[src/rtl/graph_pkg.sv]
// Shared constants, FSM state type and Y saturation helper for the graph calculator.
package graph_pkg;

  localparam int NCOEF    = 5;
  localparam int COEF_W   = 8;
  localparam int X_MIN    = -400;
  localparam int NPOINTS  = 800;
  localparam int Y_W      = 12;
  localparam int Y_LIM    = 240;
  localparam int SCALE_SH = 0;
  localparam int ACC_W    = 48;
  localparam int X_W      = 11;
  localparam int ADDR_W   = 10;
  localparam int SEL_W    = 3;

  localparam logic signed [COEF_W-1:0] COEF_MAX = {1'b0, {(COEF_W-1){1'b1}}};
  localparam logic signed [COEF_W-1:0] COEF_MIN = {1'b1, {(COEF_W-1){1'b0}}};

  localparam logic signed [ACC_W-1:0] Y_HI_ACC   = ACC_W'(2**(Y_W-1)-1);
  localparam logic signed [ACC_W-1:0] Y_LO_ACC   = -Y_HI_ACC - ACC_W'(1);
  localparam logic signed [ACC_W-1:0] Y_LIM_ACC  = ACC_W'(Y_LIM);
  localparam logic signed [ACC_W-1:0] Y_NLIM_ACC = -Y_LIM_ACC;

  typedef enum logic [2:0] {
    StIdle,
    StLoad,
    StMac,
    StWrite,
    StDone
  } state_e;

  function automatic logic signed [Y_W-1:0] sat_y(input logic signed [ACC_W-1:0] v);
    if (v > Y_HI_ACC) begin
      sat_y = Y_W'(Y_HI_ACC);
    end else if (v < Y_LO_ACC) begin
      sat_y = Y_W'(Y_LO_ACC);
    end else begin
      sat_y = Y_W'(v);
    end
  endfunction

endpackage

[src/rtl/horner_mac.sv]
// One Horner step per enabled cycle: acc <= acc*x + c, 48-bit signed accumulator.
module horner_mac
  import graph_pkg::*;
(
  input  logic                     i_clk,
  input  logic                     i_reset,
  input  logic                     i_load,
  input  logic signed [ACC_W-1:0]  i_load_val,
  input  logic                     i_en,
  input  logic signed [X_W-1:0]    i_x,
  input  logic signed [COEF_W-1:0] i_c,
  output logic signed [ACC_W-1:0]  o_acc_next
);

  logic signed [ACC_W-1:0] r_acc;
  logic signed [ACC_W-1:0] w_prod;

  assign w_prod     = r_acc * ACC_W'(i_x);
  // Exposed combinationally so the caller can register the final sample in the same edge.
  assign o_acc_next = w_prod + ACC_W'(i_c);

  always_ff @(posedge i_clk) begin
    if (i_reset) begin
      r_acc <= '0;
    end else if (i_load) begin
      r_acc <= i_load_val;
    end else if (i_en) begin
      r_acc <= o_acc_next;
    end
  end

endmodule

[src/rtl/poly_plot_sequencer.sv]
// Coefficient editor and plot sequencer: edits five coefficients from button pulses and
// writes one saturated Horner-evaluated Y sample per screen column into the plot RAM.
module poly_plot_sequencer
  import graph_pkg::*;
(
  input  logic                      i_clk,
  input  logic                      i_reset,
  input  logic                      i_btn_sign,
  input  logic                      i_btn_prev,
  input  logic                      i_btn_next,
  input  logic                      i_btn_inc,
  input  logic                      i_btn_dec,
  input  logic                      i_btn_plot,
  output logic [SEL_W-1:0]          o_sel_idx,
  output logic [NCOEF*COEF_W-1:0]   o_coef_bus,
  output logic                      o_busy,
  output logic                      o_done,
  output logic                      o_wr_en,
  output logic [ADDR_W-1:0]         o_wr_addr,
  output logic signed [Y_W-1:0]     o_wr_data,
  output logic                      o_wr_inrange
);

  state_e                    r_state, w_state_d;
  logic signed [COEF_W-1:0]  r_coef [NCOEF];
  logic [SEL_W-1:0]          r_sel;
  logic [ADDR_W-1:0]         r_col;
  logic [1:0]                r_k;
  logic signed [X_W-1:0]     r_x;
  logic                      r_busy, r_done, r_wr_en, r_wr_inrange;
  logic [ADDR_W-1:0]         r_wr_addr;
  logic signed [Y_W-1:0]     r_wr_data;

  logic signed [COEF_W-1:0]  w_sel_coef, w_neg_coef;
  logic signed [ACC_W-1:0]   w_acc_next, w_r;
  logic                      w_last_mac, w_inrange;

  assign w_sel_coef = r_coef[r_sel];
  // Negating the minimum would overflow; it maps to the maximum instead.
  assign w_neg_coef = (w_sel_coef == COEF_MIN) ? COEF_MAX : -w_sel_coef;
  assign w_last_mac = (r_state == StMac) && (r_k == 2'd0);
  assign w_r        = w_acc_next >>> SCALE_SH;
  assign w_inrange  = (w_r >= Y_NLIM_ACC) && (w_r <= Y_LIM_ACC);

  horner_mac u_mac (
    .i_clk      (i_clk),
    .i_reset    (i_reset),
    .i_load     (r_state == StLoad),
    .i_load_val (ACC_W'(r_coef[NCOEF-1])),
    .i_en       (r_state == StMac),
    .i_x        (r_x),
    .i_c        (r_coef[r_k]),
    .o_acc_next (w_acc_next)
  );

  always_comb begin
    w_state_d = r_state;
    case (r_state)
      StIdle:  if (i_btn_plot) w_state_d = StLoad;
      StLoad:  w_state_d = StMac;
      StMac:   if (r_k == 2'd0) w_state_d = StWrite;
      StWrite: w_state_d = (r_col == ADDR_W'(NPOINTS-1)) ? StDone : StLoad;
      StDone:  w_state_d = StIdle;
      default: w_state_d = StIdle;
    endcase
  end

  always_ff @(posedge i_clk) begin
    if (i_reset) begin
      r_state      <= StIdle;
      r_sel        <= '0;
      r_col        <= '0;
      r_k          <= '0;
      r_x          <= '0;
      r_busy       <= 1'b0;
      r_done       <= 1'b0;
      r_wr_en      <= 1'b0;
      r_wr_addr    <= '0;
      r_wr_data    <= '0;
      r_wr_inrange <= 1'b0;
      for (int i = 0; i < NCOEF; i++) r_coef[i] <= '0;
    end else begin
      r_state <= w_state_d;
      r_busy  <= (w_state_d != StIdle) && (w_state_d != StDone);
      r_done  <= (w_state_d == StDone);
      r_wr_en <= w_last_mac;
      if (w_last_mac) begin
        r_wr_addr    <= r_col;
        r_wr_data    <= sat_y(w_r);
        r_wr_inrange <= w_inrange;
      end
      case (r_state)
        StIdle: begin
          if (i_btn_plot) begin
            r_col <= '0;
          end else if (i_btn_sign) begin
            r_coef[r_sel] <= w_neg_coef;
          end else if (i_btn_inc) begin
            if (w_sel_coef != COEF_MAX) r_coef[r_sel] <= w_sel_coef + COEF_W'(1);
          end else if (i_btn_dec) begin
            if (w_sel_coef != COEF_MIN) r_coef[r_sel] <= w_sel_coef - COEF_W'(1);
          end else if (i_btn_next) begin
            if (r_sel != SEL_W'(NCOEF-1)) r_sel <= r_sel + SEL_W'(1);
          end else if (i_btn_prev) begin
            if (r_sel != '0) r_sel <= r_sel - SEL_W'(1);
          end
        end
        StLoad: begin
          r_x <= X_W'(X_MIN) + $signed({1'b0, r_col});
          r_k <= 2'd3;
        end
        StMac:   r_k <= r_k - 2'd1;
        StWrite: r_col <= r_col + ADDR_W'(1);
        default: ;
      endcase
    end
  end

  always_comb begin
    o_coef_bus = '0;
    for (int i = 0; i < NCOEF; i++) o_coef_bus[i*COEF_W +: COEF_W] = r_coef[i];
  end

  assign o_sel_idx    = r_sel;
  assign o_busy       = r_busy;
  assign o_done       = r_done;
  assign o_wr_en      = r_wr_en;
  assign o_wr_addr    = r_wr_addr;
  assign o_wr_data    = r_wr_data;
  assign o_wr_inrange = r_wr_inrange;

endmodule

[config.mk]
export PLATFORM = asap7
export DESIGN_NAME = poly_plot_sequencer
export DESIGN_NICKNAME = d
export VERILOG_FILES = /design/src/rtl/graph_pkg.sv /design/src/rtl/horner_mac.sv /design/src/rtl/poly_plot_sequencer.sv
export SDC_FILE = /design/constraint.sdc
export NUM_CORES = 2
export LEC_CHECK = 0
export ABC_AREA = 0
export BUFFER_PORTS_ARGS = -buffer_cell BUFx2_ASAP7_75t_R
export CAP_MARGIN = 20
export CORE_MARGIN = 1
export CORE_UTILIZATION = 30
export CORNER = TC
export DETAILED_ROUTE_END_ITERATION = 10
export PLACE_DENSITY = 0.52
export SLEW_MARGIN = 20
export SYNTH_ARGS = -nofsm -noshare
export SYNTH_HDL_FRONTEND = slang
export SYNTH_SLANG_ARGS = --single-unit
[constraint.sdc]
# times in ps, capacitances in fF
create_clock -name i_clk -period 1138 [get_ports i_clk]
set_clock_uncertainty 5 [all_clocks]
set_input_delay 227.6 -clock i_clk [delete_from_list [all_inputs] [get_ports i_clk]]
set_output_delay 227.6 -clock i_clk [all_outputs]
set_load 2 [all_outputs]
==> run metrics <==
Pwr Total=1540 µW; ys async rst share=0%; Routability Congestion=0.628; postcts setup bufs=0; Post-DP HPWL=7.41 mm; status=finished, final reports clean; diode count=0; Via density=6.98; worst path arrival time=1179 ps; core area=1220 µm²; drt drc=0; synth-to-layout area growth=7.44%; syn avg cell area=0.111 µm²; row count=129; Place WS=19.0 ps; CTS Buffer Depth=2; #FFs+latches synth=171; critical path peak fanout=13; P_leak=0.376 µW; final wirelength=9.24 mm; power per cell area=3920 nW/µm²; pin count of the biggest net entering global routing=89; Max Cap Viol=0; slew margin rel.=29.9%; Worst setup EP type=flop; final number of setup-violating endpoints=0; synth top area cells=FAx1, DFFHQNx1, NOR2x1; CTS H-tree depth=4; share of layout cells above drive strength 1=27.7%; CTS tree=built; Mapped Area=366 µm²; Hold Path Class=reg2reg; Slew @ Worst Pin=224 ps; Final Hold Slack=55.2 ps; Die ar.=1360 µm²; clock-pin slew on the worst setup and hold paths=16 ps; Synth area leader=FAx1; chip height=36.9 µm; post-layout min period=1116 ps; Nets=3785; Routed Antenna Nets=0; Seq/Total Area, Yosys=13.6%; Final Worst Setup Slack=22.2 ps; first-pass GRT wire length=13.9 mm; cts hold-fix bufs=0; Ys Warns=1; Syn Inst Count=3305; GRT overflow=0; Starting DRT DRC Count=593; Setup Crit Path Kind=reg2reg; TritonRoute pass-1 iters=4; dpl cells=3610; Tcrit/Tclk final=98.0%; Fin. Hold Viols=0; I/O Buffers=76; syn_nets=3719; Yosys top cell area share=22.6%; vias=25900; total track usage=8.20%; Yosys cell types=41; Primary FF master, synth=DFFHQNx1; Non-Filler Instances=3707; Initial Util=30.1%; clk sinks=171; CP Data Required Time=1201 ps; clock latency on the worst-skew pair=97 ps; worst vdd ir=2.11 mV; Num CTS Buffers=17; Slew Limit Fails=0; vias in the first global route=24200; Placed Area=377 µm²; detailed-route wire length per cell=2.49 µm; final instance area=393 µm²; CP startpoint kind=flop; IO Pins=77; Fmax=0.896 GHz; root buf cell=BUFx8; post-CTS sizing=0; Die W=36.9 µm
-- synth_stat cells, drive strengths merged (6+ instances only) --
library cell,n
AND2,93
OA211,82
XOR2,98
BUF,194
OR4,37
FA,406
INV,773
OR3,70
OR2,75
AOI21,11
AND3,56
AND5,6
OAI22,11
MAJ,46
AO21,121
OR5,6
OA21,132
DFFHQN,171
AND4,25
AO221,25
XNOR2,103
OA31,16
NAND2,147
NOR2,522
OAI21,43
-- logic make-up after synthesis --
logic type	synth area share, %
flip-flops	13.6
buffers and inverters	13.1
XOR/XNOR	8.82
AO/OA/AOI/OAI	14.6
adder cells (fa/ha/maj)	24.3
AND/OR/NAND/NOR	25.6
-- flip-flops by register name, summed over array words and instances, names as in the netlist, named ones only --
name,count
o_wr_inrange,1
o_wr_en,1
o_sel_idx,3
r_k,2
o_wr_data,12
r_state,3
o_busy,1
o_wr_addr,10
r_coef,64
r_col,10
u_mac.r_acc,48
r_x,11
-- where the power goes --
| part | switching [µW] | total, µW | internal, µW |
|---|---|---|---|
| clock network | 92.8 | 229 | 136 |
| logic | 605 | 1070 | 462 |
| registers | 39.0 | 247 | 208 |
| total | 737 | 1540 | 807 |
-- layout by cell type, fill, tap and decap left out, drive strengths merged, types with 2 or more instances in the layout --
cell,synthesis,final
AOI221,4,4
AND2,93,93
NOR3,5,5
OR5,6,6
AO221,25,25
AOI211,5,5
MAJ,46,46
OA22,2,2
FA,406,406
AOI21,11,11
INV,773,773
AO211,2,2
CKINVDC,0,9
NAND3,5,5
OR2,75,75
OA31,16,16
AND5,6,6
OAI21,43,43
XNOR2,103,103
AO31,2,2
AOI22,3,3
OAI22,11,11
OR4,37,37
OA211,82,82
OA221,2,2
AND3,56,56
XOR2,98,98
AO22,2,2
AND4,25,25
OR3,70,70
DFFHQN,171,171
NAND2,147,147
NOR2,522,522
AO21,121,121
BUF,194,264
OA222,2,2
OA21,132,132
-- metrics by stage --
step	setup TNS (ps)	utilization [%]
CTS	0	31.9
detailed placement	0	31.0
global route	-1.13	32.4
finish	0	32.4
floorplan	0	-
global placement	0	31.0
-- layer usage --
layer	vias to the layer above	global-route usage, %	wire length [µm]
M6	0	0	0
M5	4	1.13	154
M4	108	1.51	631
M1	9284	-	-
M2	15300	18.8	3540
M3	1192	18.1	4920
M7	-	0	0
-- final timing paths --
check | startpoint | end | slack [ps] | cells after the start
worst max register to register | flop | o_wr_data[8] | 22 | 26
worst min register to register | u_mac.r_acc[47] | u_mac.r_acc[47] | 55 | 1
worst max-delay path | flop | o_wr_data[8] | 22 | 26
worst min-delay path | u_mac.r_acc[47] | u_mac.r_acc[47] | 55 | 1
-- cell type report --
class | count | area [µm²]
clock inverters | 9 | 3.03
clock buffers | 23 | 6.88
multi-input cells | 2167 | 268
inverters | 773 | 33.8
well taps | 323 | 9.42
fillers | 5909 | 822
flip-flops and latches | 171 | 50.0
repair buffers | 241 | 22.0
-- critical path, stage by stage, from the launching register on --
cell and delay [ps]:
DFFHQNx1 55, INVx1 27, OA211x2 48, AO21x2 38, BUFx6f 34, BUFx6f 35
FAx1 60, BUFx3 29, NOR2x1 22, FAx1 48, INVx1 18, FAx1 42
INVx1 26, FAx1 68, XNOR2x2 52, OR4x1 42, OR5x1 54, NAND3x1 19
AO21x1 26, AO21x1 32, XOR2x2 34, OR4x1 39, OR4x1 37, OR5x1 60
OA21x2 45, OA211x2 39, OA21x2 24
Note: power is estimated with default switching activity, not from simulation.
